`src/rtl/polybius_pkg.sv`:
```
// Shared types, constants and the row/column digit check for the Polybius encryptor controller.
package polybius_pkg;

   localparam logic [7:0] GRID_DIM  = 8'd5;
   localparam logic [7:0] CODE_BASE = 8'd10;

   typedef enum logic [1:0] {
      LOAD = 2'd0,
      ENC  = 2'd1,
      EMIT = 2'd2
   } ctrl_state_e;

   // A legal code is row*10+col with both digits in 1..GRID_DIM.
   function automatic logic code_valid(input logic [7:0] code);
      logic [7:0] tens;
      logic [7:0] units;
      tens  = code / CODE_BASE;
      units = code % CODE_BASE;
      return (tens >= 8'd1) && (tens <= GRID_DIM) &&
             (units >= 8'd1) && (units <= GRID_DIM);
   endfunction

endpackage

```
`src/rtl/polybius_code_check.sv`:
```
// Combinational check of a core result: flags legal codes and zeroes illegal ones.
module polybius_code_check
   import polybius_pkg::*;
(
   input  logic [7:0] code,
   output logic       valid,
   output logic [7:0] clean_code
);

   // Sanitize here so the capture path only ever stores a legal code or zero.
   always_comb begin
      valid = code_valid(code);
      if (valid) begin
         clean_code = code;
      end else begin
         clean_code = 8'd0;
      end
   end

endmodule

```
`src/rtl/polybius_enc_ctrl.sv`:
```
// Sequencing controller: loads a message, feeds it through the encryptor core with a
// rotating key index, then streams the row/column codes out with last and error markers.
module polybius_enc_ctrl
   import polybius_pkg::*;
#(
   parameter  int MSG_LEN = 6,
   parameter  int SEC_LEN = 3,
   localparam int KW      = (SEC_LEN > 1) ? $clog2(SEC_LEN) : 1
) (
   input  logic          clk,
   input  logic          rst,
   input  logic          in_valid,
   output logic          in_ready,
   input  logic [7:0]    in_char,
   output logic          core_req,
   output logic [7:0]    core_char,
   output logic [KW-1:0] core_key_idx,
   input  logic          core_ack,
   input  logic [7:0]    core_code,
   input  logic          core_err,
   output logic          out_valid,
   input  logic          out_ready,
   output logic [7:0]    out_code,
   output logic          out_last,
   output logic          err,
   output logic          busy
);

   localparam int            IW        = (MSG_LEN > 1) ? $clog2(MSG_LEN) : 1;
   localparam logic [IW-1:0] IDX_LAST  = IW'(MSG_LEN - 1);
   localparam logic [KW-1:0] KIDX_LAST = KW'(SEC_LEN - 1);
   localparam logic [1:0]    ST_LOAD   = 2'(LOAD);
   localparam logic [1:0]    ST_ENC    = 2'(ENC);
   localparam logic [1:0]    ST_EMIT   = 2'(EMIT);

   logic [1:0]    state_r;
   logic [IW-1:0] idx_r;
   logic [KW-1:0] kidx_r;
   logic          err_r;
   logic [7:0]    buf_r [MSG_LEN];

   logic          load_s;
   logic          enc_s;
   logic          emit_s;
   logic          idx_last_s;
   logic          chk_valid_s;
   logic [7:0]    chk_code_s;
   logic          ack_ok_s;
   logic [7:0]    cap_code_s;

   polybius_code_check u_code_check (
      .code       (core_code),
      .valid      (chk_valid_s),
      .clean_code (chk_code_s)
   );

   // State decode and the value written back into the buffer on a core ack.
   always_comb begin
      load_s     = (state_r == ST_LOAD);
      enc_s      = (state_r == ST_ENC);
      emit_s     = (state_r == ST_EMIT);
      idx_last_s = (idx_r == IDX_LAST);
      if (!core_err && chk_valid_s) begin
         ack_ok_s   = 1'b1;
         cap_code_s = chk_code_s;
      end else begin
         ack_ok_s   = 1'b0;
         cap_code_s = 8'd0;
      end
   end

   // Handshake outputs are forced low while reset is asserted.
   assign in_ready     = !rst && load_s;
   assign core_req     = !rst && enc_s;
   assign core_char    = buf_r[idx_r];
   assign core_key_idx = kidx_r;
   assign out_valid    = !rst && emit_s;
   assign out_code     = buf_r[idx_r];
   assign out_last     = !rst && emit_s && idx_last_s;
   assign err          = !rst && emit_s && err_r;
   assign busy         = !rst && !load_s;

   // State, counters, the shared message buffer and the sticky error flag.
   always_ff @(posedge clk) begin
      if (rst) begin
         state_r <= ST_LOAD;
         idx_r   <= '0;
         kidx_r  <= '0;
         err_r   <= 1'b0;
         for (int i = 0; i < MSG_LEN; i++) begin
            buf_r[i] <= 8'd0;
         end
      end else begin
         case (state_r)
            ST_LOAD: begin
               if (in_valid) begin
                  buf_r[idx_r] <= in_char;
                  if (idx_last_s) begin
                     state_r <= ST_ENC;
                     idx_r   <= '0;
                     kidx_r  <= '0;
                  end else begin
                     idx_r <= idx_r + IW'(1);
                  end
               end
            end
            ST_ENC: begin
               if (core_ack) begin
                  buf_r[idx_r] <= cap_code_s;
                  if (!ack_ok_s) begin
                     err_r <= 1'b1;
                  end
                  if (idx_last_s) begin
                     state_r <= ST_EMIT;
                     idx_r   <= '0;
                  end else begin
                     idx_r  <= idx_r + IW'(1);
                     kidx_r <= (kidx_r == KIDX_LAST) ? '0 : kidx_r + KW'(1);
                  end
               end
            end
            ST_EMIT: begin
               if (out_ready) begin
                  if (idx_last_s) begin
                     state_r <= ST_LOAD;
                     idx_r   <= '0;
                     err_r   <= 1'b0;
                  end else begin
                     idx_r <= idx_r + IW'(1);
                  end
               end
            end
            default: begin
               state_r <= ST_LOAD;
               idx_r   <= '0;
               kidx_r  <= '0;
               err_r   <= 1'b0;
            end
         endcase
      end
   end

endmodule

```
`config.mk`:
```
export PLATFORM = ihp-sg13g2
export DESIGN_NAME = polybius_enc_ctrl
export DESIGN_NICKNAME = d
export VERILOG_FILES = /design/src/rtl/polybius_pkg.sv /design/src/rtl/polybius_code_check.sv /design/src/rtl/polybius_enc_ctrl.sv
export SDC_FILE = /design/constraint.sdc
export NUM_CORES = 1
export LEC_CHECK = 0
export ABC_CLOCK_PERIOD_IN_PS = 1700
export BUFFER_PORTS_ARGS = -buffer_cell sg13g2_buf_2
export CAP_MARGIN = 20
export CORE_ASPECT_RATIO = 0.75
export CORE_UTILIZATION = 53
export DETAILED_ROUTE_END_ITERATION = 10
export GPL_ROUTABILITY_DRIVEN = 0
export GPL_TIMING_DRIVEN = 0
export PLACE_DENSITY = 0.79
export SYNTH_ARGS = -nofsm -noshare
export SYNTH_HDL_FRONTEND = slang
export SYNTH_SLANG_ARGS = --single-unit
```
`constraint.sdc`:
```
create_clock -name clk -period 1.7 [get_ports clk]
set_input_delay 0.34 -clock clk [delete_from_list [all_inputs] [get_ports clk]]
set_output_delay 0.34 -clock clk [all_outputs]
set_load 0.02 [all_outputs]
```
* Word-level counts from Yosys, hierarchy flattened
Memory sizes are Yosys's and may differ from the RTL's. A register that Yosys moved wholly into a read port is not among the register bits. Index checks and enable logic that the tools add are counted.
Operators by class: add/sub/neg operators 2, $mul 0, divide/modulo/power cells 2, order comparisons 4, equality and inequality tests 12, shifts and indexed selects 0, multiplexer cells 41, bitwise logic cells 3, reduce and logical (&&, ||, !) cells 19
Operators by type and width (number):
- 8-bit two-way mux | 4
- 3-bit two-way mux | 7
- 2-bit two-way mux | 10
- 8-bit by 1-bit >= comparator with 1-bit output, second input constant | 2
- 8-bit by 3-bit less-or-equal comparator with 1-bit output, second input constant | 2
- 1-bit two-way mux | 16
- 2-bit one-hot mux with 3 select lines | 2
- 1-bit logical AND | 10
- 2-bit != test, second input constant | 5
- 5-bit AND reduction | 2
- 3-bit one-hot mux with 3 select lines | 1
- 8-bit by 4-bit divider with 8-bit output, second input constant | 1
- 8-bit by 4-bit remainder unit with 8-bit output, second input constant | 1
- 8-bit OR reduction | 1
- 2-bit by 1-bit != test with 1-bit output, second input constant | 3
- 6-bit AND reduction | 1
- 2-bit equality test, second input constant | 2
- 3-bit by 1-bit adder with 3-bit output, second input constant | 1
- 3-bit equality test, second input constant | 1
- 1-bit logical NOT | 3
- 1-bit one-hot mux with 3 select lines | 1
- 3-bit AND reduction | 1
- 2-bit by 1-bit adder with 2-bit output, second input constant | 1
- 2-bit by 1-bit equality test with 1-bit output, second input constant | 1
- other kinds (3) | 4
Storage, ports and cells: flip-flop bits (word level) 8, bits in latches 0, bits in writable memories 48, ROM bits 0, bits of input ports 22, output and inout port bits 24, logic and storage cells 88, memories kept 1
Memory list:
- buf_r | depth 6, width 8, read ports 1, clocked after Yosys merged registers in 1, wr ports 6, RTL line polybius_enc_ctrl.sv:40 | logic [7:0] buf_r [MSG_LEN];

* Depth between registers and ports, before layout
Gate-level depths: netlist of the first run.
word-level depth 10, gate-level depth with buffers 12

* Modules after synthesis
From an unflattened synthesis of the first run, not the netlist that was laid out.
Second synthesis, totals: cell total of the unflattened synthesis 399, area, all modules 7956.0 um^2
By module, submodules not included:
- polybius_enc_ctrl | times used 1, cells each 350, area an instance 7507.9 um^2, seq. area each 3674.2 um^2
- polybius_code_check | times used 1, cells each 49, area an instance 448.1 um^2, seq. area each 0.0 um^2

* Least setup slack after synthesis of the first run
Ideal clock, no wire load.
path type flip-flop to output port, from register with a tool-made name, to output port out_code[0], arrival time 1240 ps, required time 1360 ps, slack 120 ps, stages on the path, launching flop included 6, cells stage by stage dfrbpq_1 > buf_1 > buf_2 > mux4_1 > mux2_1 > buf_1
RTL lines:
- end: declaration | RTL line polybius_enc_ctrl.sv:23 | output logic [7:0] out_code,

==> metrics.yaml, run 1 <==
synth:
  ys_seq_elements: 75
  synth_area_leader_cell: "dfrbpq_1"
  yosysWarnings: 1
  syn_inst: 448
  syn-mean-instance-area_sq_um: 17.98
  synth_cell_types: 35
  ys_seq_area_share_pct: 45.61
  synth_top_area_share_pct: 45.61
  synth_area_sq_um: 8056
  synthTopCellsByCount: "o21ai_1 (85), dfrbpq_1 (75), nand3b_1 (49)"
  synth_most_common_cell: "o21ai_1"
  ys.flop_type: "dfrbpq_1"
  yosys-top-cells-area: "dfrbpq_1 (46%), o21ai_1 (9.6%), nand3b_1 (7.7%), mux4_1 (7.6%), buf_4 (3.6%)"
worst_hold_path:
  hp-start: "core_ack"
  hold_class: "in -> reg"
die:
  core_area_sq_um: 14500
  initial_utilization_pct: 55.56
  dieArea_sq_um: 25140
  die_w_um: 177.4
  dieHeight_um: 141.8
  rows: 27
  pin_count: 46
  tap-cell-count: 0
route:
  first_iter_violations: 245
  routed-wl-metal3_um: 8274
  ant_nets: 0
  routedWlPerCell_um: 27.46
  first_pass_iters: 6
  metal4_length_um: 555
  metal2_length_um: 8659
  highest_layer: "Metal5"
  drc: 0
  viasPerCell: 6.046
  vias: 3851
  wl_um: 17490
cts:
  clock_latency_ps: 300
  cts_tree: "done"
  clock_sinks: 75
  cts_buffers: 17
  htree_levels: 4
  clockBufferDepth: 2
  root_buffer: "buf_8"
  path_clk_slew_ps: 30
worst_setup_path:
  cp_num_buf_inv: 5
  crit_start: "core_code[7]"
  slowest_delay_ps: 250
  timing.critical_path.mode_cell: "o21ai_1"
  critPathCaptureType: "flip-flop"
  slowest_stage: "xor2_1"
  crit_arrival_ps: 1790
  crit_family: "compound AO/OA/AOI/OAI gates"
  cp-start-kind: "primary input"
  critical_path_class: "in -> reg"
  r2r-start: "state_r[1]"
  path_cells: "buf_16 > buf_2 > xor2_1 > buf_1 > o21ai_1 > o21ai_1 > o21ai_1 > and3_1 > o21ai_1 > buf_4 > a22oi_1 > buf_4 > o21ai_1"
  cp.required_ps: 1850
  crit_path_max_fanout: 8
placed_design:
  dp.final_hpwl_um: 12880
  portBuffers: 40
  dpl_worst_slack_ps: -335.4
  place_area_sq_um: 9137
  placed_cells: 587
sta:
  skew_ps: 9.699
  holdWs_ps: 257.6
  relSlewSlack_pct: 87.84
  setup-violations-final: 0
  tightest_slew_ps: 304.9
  drv_fanout: 1
  setup_slack_ps: 54.26
  period_needed_ps: 1646
  finalCritPeriodShare_pct: 96.81
  fmax_mhz: 607.6
  finalHoldViolations: 0
  grt_setup_unrepaired: "yes"
  drv_slew: 0
cells_and_area:
  areaGrowthSynthToFinish_pct: 27.18
  finalNetCount: 656
  num-fill-cells: 642
  drive_gt1_share_pct: 18.84
  antenna_cells: 0
  final_area_sq_um: 10250
  stdcell_count: 637
global_routing:
  grt_start_max_net_pins: 17
  grt_usage_pct: 9.358
  grt_pass1_wl_um: 26440
  overflow: 0
  antenna_found_initial: 0
  grt_pass1_vias: 3960
power_and_ir_drop:
  leakage_nw: 343.4
  power-per-cell-area_nw_per_um2: 477.0
  ir_worst_vdd_mv: 3.827
status:
  violations: "fanout limit"
  status: "complete, but fails checks"
job:
  drv_cap: 0
tightest hold or removal path, cell delays in order:
cell     delay [ps]
buf_4            70
nand4_1          50
a21oi_1          60
through the flow:
| stage | utilization, % | power (mW) | TNS, ps |
|---|---|---|---|
| 2_1_floorplan | - | 2.746 | 0 |
| 3_3_place_gp | 61.76 | 2.833 | -1741 |
| 3_5_place_dp | 63.01 | 2.856 | -16260 |
| 4_1_cts | 68.61 | 4.872 | 0 |
| 5_1_grt | 70.66 | 5.011 | -839.4 |
| 6_report | 70.66 | 4.887 | 0 |
power by group:
group,switching (mW),total (mW),internal (mW)
registers,0.0122,2.45,2.44
logic,0.218,0.420,0.201
clock network,0.603,2.02,1.42
registers in the layout, indices dropped and copies added, names as in the netlist, named ones only:
register      flops
state_r           2
buf_r            64
err_r             1
core_key_idx      2
idx_r             3
cells in the final DEF (no fill, tap or decap), types with 16 or more instances in the layout:
master / count
and2_1: 17
buf_1: 61
buf_16: 20
buf_2: 51
buf_4: 24
dfrbpq_1: 73
mux4_1: 16
nand2_1: 32
nand3b_1: 49
o21ai_1: 85
tiehi: 75
final timing paths:
check	endpoint	slack (ps)	depth (start not counted)
max	buf_r[6][0]	50	13
min	state_r[1]	260	3
max reg2reg	buf_r[1][2]	90	10
min reg2reg	buf_r[5][7]	290	2
area by class of cell:
type | count | area, sq um | area share (%)
clock buffers | 17 | 749.3 | 7.314
repair buffers | 95 | 836.4 | 8.164
clock inverters | 5 | 27.22 | 0.2656
plain buffers | 53 | 751.2 | 7.331
inverters | 6 | 36.29 | 0.3542
tie cells | 75 | 544.3 | 5.313
flip-flops and latches | 75 | 3678 | 35.90
multi-input cells | 311 | 3623 | 35.36
per-layer routing:
layer / vias up / global-route usage, %
Metal3: 129 / 15.96
Metal4: 2 / 0.05462
Metal1: 1956 / -
Metal5: - / 0
Metal2: 1764 / 22.05
timing repair:
item,4_1_cts,5_1_grt
resized for setup,12,19
setup buffers,1,29
setup endpoints to repair,29,61
pin swaps,0,8
hold buffers,0,0
kinds of logic after synthesis:
kind of cell / synth area share (%)
multiplexers: 9.820
flip-flops: 45.61
other: 0.09009
XOR/XNOR: 0.7208
buffers and inverters: 9.865
AND/OR/NAND/NOR: 20.70
AO/OA/AOI/OAI: 13.19
(Power assumes the default switching activity.)
==> run 2, diff against run 1 <==
ABC_CLOCK_PERIOD_IN_PS = 2000   (was 1700)
clock period = 2 ns   (was 1.7 ns; I/O delays follow)
==> run 2 against run 1 <==
  * Worst hold slack improved by 29 ps
  * Highest routed layer unchanged
  * The run still ends with fanout limit unresolved
  * First-iteration DRC count decreased by 28%
  * Register-to-register slack improved by 160 ps
  * Critical endpoint is now out_code[6]
  * Sequential power decreased by 15%
==> metrics.yaml, run 2 (synthesized netlist as in run 1, its figures left out) <==
worst_hold_path:
  hp-start: "buf_r[5][7]"
  min_path_cells: 2  # -1
  hold_class: "reg -> reg"
  min_to: "buf_r[5][7]"
sta:
  setup-violations-final: 0  # unchanged
  setup_slack_ps: 183.6  # +129.3 ps
  fmax_mhz: 550.5
  drv_fanout: 1  # unchanged
  drv_slew: 0  # unchanged
  relSlewSlack_pct: 87.79  # about the same
  holdWs_ps: 286.6  # +28.94 ps
  finalHoldViolations: 0  # unchanged
  grt_setup_unrepaired: "no"
  tightest_slew_ps: 306.1  # +1.233 ps
  skew_ps: 9.147  # -0.5517 ps
  finalCritPeriodShare_pct: 90.82
  period_needed_ps: 1816
power_and_ir_drop:
  p_seq_share_pct: 50.4  # +0.3 points
  power-per-cell-area_nw_per_um2: 416.7  # -13%
  switching_share_pct: 16.93  # -0.11 points
  switching_power_mw: 0.6999  # -16%
  p_int_mw: 3.433  # -15%
  leakage_nw: 356.7  # +3.9%
  power_frac_clock_pct: 41.5  # +0.2 points
  ir_worst_vdd_mv: 13.62  # +260%
  power_frac_comb_pct: 8.1  # -0.5 points
  power_mw: 4.133  # -15%
cells_and_area:
  drive_gt1_share_pct: 16.45  # -2.4 points
  final_area_sq_um: 9919  # -3.2%
  antenna_cells: 0  # unchanged
  top_regs: "buf_r (64), idx_r (3)"
  fin_util_pct: 68.41  # -2.3 points
  multi_input_area_sq_um: 3580  # -1.2%
  num-fill-cells: 674  # +5.0%
  regArea_sq_um: 3678  # unchanged
  layout_commonest_cell: "o21ai_1"
  top_register: "buf_r"
  largest_reg_flops: 64  # unchanged
  areaGrowthSynthToFinish_pct: 23.13
  finalNetCount: 627  # -4.4%
  layout_common_cells: "o21ai_1 (85), tiehi (75), dfrbpq_1 (73)"
die:
  rows: 27  # unchanged
  dieHeight_um: 141.8  # unchanged
  tap-cell-count: 0  # unchanged
  die_w_um: 177.4  # unchanged
  dieArea_sq_um: 25140  # unchanged
  pin_count: 46  # unchanged
  initial_utilization_pct: 55.56  # unchanged
  core_area_sq_um: 14500  # unchanged
worst_setup_path:
  crit_family: "buffers and inverters"
  reg2reg_setup_slack_ps: 250  # +160 ps
  slowest_stage: "dfrbpq_2"
  path_cells: "buf_1 > buf_2 > mux4_1 > mux2_1 > buf_1 > buf_2"
  cp-start-kind: "flip-flop"
  cp_num_buf_inv: 4  # -1
  r2r_end: "buf_r[1][2]"
  critPathCaptureType: "output port"
  crit_path_max_fanout: 8  # unchanged
  cp.required_ps: 1600  # -250 ps
  slowest_delay_ps: 260  # about the same
  critical_path_class: "reg -> out"
  r2r-start: "state_r[1]"
  r2r_cells: 10  # unchanged
  crit_arrival_ps: 1420  # -370 ps
global_routing:
  overflow: 0  # unchanged
  antenna_found_initial: 0  # unchanged
  grt_pass1_wl_um: 26400  # -0.16%
  grt_usage_pct: 9.334  # -0.024 points
  grt_pass1_vias: 3961  # +0.025%
  grt_start_max_net_pins: 17  # unchanged
placed_design:
  place_area_sq_um: 9137  # unchanged
  dpl_worst_slack_ps: -95.35  # +240.0 ps
  portBuffers: 40  # unchanged
  dp.final_hpwl_um: 12880  # unchanged
status:
  violations: "fanout limit"
  status: "complete, but fails checks"
cts:
  cts_buffers: 17  # unchanged
  hold_buffers: 0  # unchanged
  root_buffer: "buf_8"
  cts_tree: "done"
  clockBufferDepth: 2  # unchanged
  htree_levels: 4  # unchanged
  clock_sinks: 75  # unchanged
  path_clk_slew_ps: 30  # about the same
  clock_latency_ps: 300  # about the same
route:
  ant_nets: 0  # unchanged
  viasPerCell: 6.179  # +2.2%
  drc: 0  # unchanged
  first_iter_violations: 177  # -28%
  first_pass_iters: 6  # unchanged
  routedWlPerCell_um: 27.50  # +0.16%
  wl_um: 16720  # -4.4%
  vias: 3757  # -2.4%
job:
  drv_cap: 0  # unchanged
==> run 2: changes by cell type in the layout (fill, tap and decap cells not counted), sizes merged <==
cell	delta
buf	-29
==> run 2: repair_timing <==
item	in CTS	in global routing
pin swaps	0	0
setup buffers	0	1
cloned	0	0
resized for setup	4	1
setup endpoints to repair	12	7
endpoints found under the hold margin	0	0
==> run 2: worst register-to-register path, stage by stage, from the launching register on <==
cell and delay [ps]:
dfrbpq_1 170, buf_4 70, buf_1 140, nor2_1 150, and2_1 160, nor2b_2 180
nand2_1 250, buf_1 180, buf_1 180, nand3b_1 90, o21ai_1 50
==> run 2: per-layer routing <==
layer	GRT usage, %	wire, um	up-vias
Metal5	0	14	-
Metal4	0.05462	589	4
Metal3	15.92	8122	115
Metal2	22.00	7996	1739
Metal1	-	-	1899
==> run 2: worst max path at each step <==
stage	endpoint	slack [ps]	depth (start not counted)
finish	out_code[6]	180	6
global route	buf_r[7][5]	50	11
CTS	out_code[6]	20	7
detailed placement	out_code[6]	-100	7
global placement	buf_r[6][1]	190	12
floorplan	out_code[0]	360	5
==> run 2: through the flow <==
step / instances / setup TNS, ps
floorplan: 522 / 0
global placement: 562 / 0
detailed placement: 587 / -1752
CTS: 608 / 0
global route: 608 / 0
finish: 608 / 0
==> run 2: final cells by class <==
class / count / area share (%)
Timing Repair Buffer: 66 / 5.652
Clock buffer: 17 / 7.554
Inverter: 6 / 0.3658
Tie cell: 75 / 5.487
Buffer: 53 / 7.500
Clock inverter: 5 / 0.2744
Sequential cell: 75 / 37.08
Multi-Input combinational cell: 311 / 36.09
==> run 2: power by group through the flow <==
stage               registers [mW]  logic [mW]  clock network [mW]
floorplan                     2.09       0.240                   0
global placement              2.10       0.311                   0
detailed placement            2.10       0.329                   0
CTS                           2.08       0.331                1.73
global route                  2.09       0.359                1.79
finish                        2.08       0.334                1.71
==> run 3, diff against run 2 <==
ABC_CLOCK_PERIOD_IN_PS = 2300   (was 2000)
clock period = 2.3 ns   (was 2 ns; I/O delays follow)
==> run 3 against run 2 <==
  * The flow still finishes with violations (fanout limit)
  * Register-to-register slack improved by 280 ps
  * Worst setup slack worse by 41 ps
  * Final area barely moved
  * Largest power group unchanged
==> metrics.yaml, run 3 (synthesized netlist as in run 1, its figures left out) <==
status:
  status: "complete, but fails checks"
  violations: "fanout limit"
worst_hold_path:
  hp-start: "buf_r[5][7]"
  min_to: "buf_r[5][7]"
  hold_class: "reg -> reg"
  min_path_cells: 2  # unchanged
sta:
  relSlewSlack_pct: 87.21  # -0.58 points
  fmax_mhz: 463.5
  setup-violations-final: 0  # unchanged
  grt_setup_unrepaired: "no"
  finalHoldViolations: 0  # unchanged
  tightest_slew_ps: 320.8  # +14.66 ps
  drv_fanout: 1  # unchanged
  setup_slack_ps: 142.5  # -41.05 ps
  skew_ps: 8.869  # -0.2776 ps
  finalCritPeriodShare_pct: 93.80
  setup_tns_ps: 0  # unchanged
  drv_slew: 0  # unchanged
  period_needed_ps: 2157
  holdWs_ps: 286.3  # -0.2090 ps
global_routing:
  grt_pass1_wl_um: 26400  # unchanged
  overflow: 0  # unchanged
  grt_pass1_vias: 3963  # +0.050%
  grt_usage_pct: 9.334  # unchanged
  antenna_found_initial: 0  # unchanged
  grt_start_max_net_pins: 17  # unchanged
worst_setup_path:
  critPathCaptureType: "output port"
  cp.required_ps: 1840  # +240 ps
  crit_arrival_ps: 1700  # +280 ps
  crit_path_max_fanout: 8  # unchanged
  cp-start-kind: "flip-flop"
  critical_path_class: "reg -> out"
  r2r_cells: 10  # unchanged
  r2r_end: "buf_r[1][2]"
  reg2reg_setup_slack_ps: 530  # +280 ps
  r2r-start: "state_r[1]"
cells_and_area:
  regArea_sq_um: 3676  # about the same
  stdcell_count: 608  # unchanged
  fin_util_pct: 68.34  # about the same
  finalNetCount: 627  # unchanged
  multi_input_area_sq_um: 3580  # unchanged
  num-fill-cells: 676  # +0.30%
  final_area_sq_um: 9910  # about the same
  largest_reg_flops: 64  # unchanged
  layout_commonest_cell: "o21ai_1"
  antenna_cells: 0  # unchanged
  areaGrowthSynthToFinish_pct: 23.02  # about the same
  drive_gt1_share_pct: 16.12  # -0.33 points
  top_regs: "buf_r (64), idx_r (3)"
  top_register: "buf_r"
  layout_common_cells: "o21ai_1 (85), tiehi (75), dfrbpq_1 (74)"
cts:
  cts_buffers: 17  # unchanged
  clock_latency_ps: 300  # about the same
  clock_sinks: 75  # unchanged
  hold_buffers: 0  # unchanged
  cts_post_setup_buffers_inserted: 0  # unchanged
  root_buffer: "buf_8"
  cts_tree: "done"
  cts_resized: 1  # -3
  path_clk_slew_ps: 30  # about the same
  htree_levels: 4  # unchanged
  clockBufferDepth: 2  # unchanged
die:
  pin_count: 46  # unchanged
  rows: 27  # unchanged
  initial_utilization_pct: 55.56  # unchanged
  core_area_sq_um: 14500  # unchanged
  tap-cell-count: 0  # unchanged
  dieArea_sq_um: 25140  # unchanged
  die_w_um: 177.4  # unchanged
  dieHeight_um: 141.8  # unchanged
route:
  drc: 0  # unchanged
  viasPerCell: 6.163  # -0.27%
  first_pass_iters: 6  # unchanged
  ant_nets: 0  # unchanged
  vias: 3747  # -0.27%
  wl_um: 16660  # -0.37%
  routedWlPerCell_um: 27.40  # -0.37%
  first_iter_violations: 178  # +0.56%
power_and_ir_drop:
  switching_share_pct: 16.87  # -0.068 points
  power_mw: 3.591  # -13%
  ir_worst_vdd_mv: 9.507  # -30%
  p_int_mw: 2.985  # -13%
  switching_power_mw: 0.6057  # -13%
  power_frac_comb_pct: 8.1  # about the same
  power-per-cell-area_nw_per_um2: 362.4  # -13%
  leakage_nw: 356.7  # about the same
  p_seq_share_pct: 50.4  # about the same
  power_frac_clock_pct: 41.4  # about the same
placed_design:
  place_area_sq_um: 9137  # unchanged
  dp.final_hpwl_um: 12880  # unchanged
  dpl_worst_slack_ps: 144.6  # +240.0 ps
  portBuffers: 40  # unchanged
  placed_cells: 587  # unchanged
job:
  drv_cap: 0  # unchanged
-- run 3: cell count changes in the layout (fill, tap and decap cells not counted) --
cell	previous run	this run
buf_1	43	44
buf_4	21	20
dfrbpq_1	73	74
dfrbpq_2	2	1
-- run 3: final cells by class --
class / count / share of cell area (%)
clock inverter: 5 / 0.2746
timing repair buffer: 65 / 5.511
multi-input combinational: 311 / 36.12
clock buffer: 17 / 7.561
inverter: 6 / 0.3662
buffer: 54 / 7.580
sequential: 75 / 37.09
tie: 75 / 5.492
-- run 3: worst max-delay path by stage --
stage / cells after the start / endpoint / slack [ps]
after global placement: 12 / buf_r[6][1] / 430
after floorplan: 5 / out_code[0] / 600
after global routing: 7 / out_code[4] / 30
after CTS: 7 / out_code[6] / 8
after detailed placement: 7 / out_code[6] / 140
final: 7 / out_code[6] / 140
-- run 3: critical path, stage by stage, from the launching register on --
cell and delay (ps):
dfrbpq_1 170, buf_1 220, buf_1 180, buf_1 300, mux4_1 220, mux2_1 140, buf_1 70, buf_2 90
-- run 3: power groups by stage --
stage	Combinational, mW	Sequential (mW)	Clock, mW
6_report	0.293	1.81	1.49
2_1_floorplan	0.208	1.82	0
4_1_cts	0.288	1.81	1.50
3_3_place_gp	0.271	1.82	0
3_5_place_dp	0.286	1.82	0
5_1_grt	0.316	1.81	1.56
-- run 3: routing by layer --
metal / track usage (%) / vias to the layer above / share of wire, % / routed length (um)
Metal1: - / 1901 / - / -
Metal2: 22.00 / 1725 / 48 / 7929
Metal3: 15.92 / 117 / 49 / 8116
Metal4: 0.05462 / 4 / 3.6 / 600
Metal5: 0 / - / 0.090 / 15
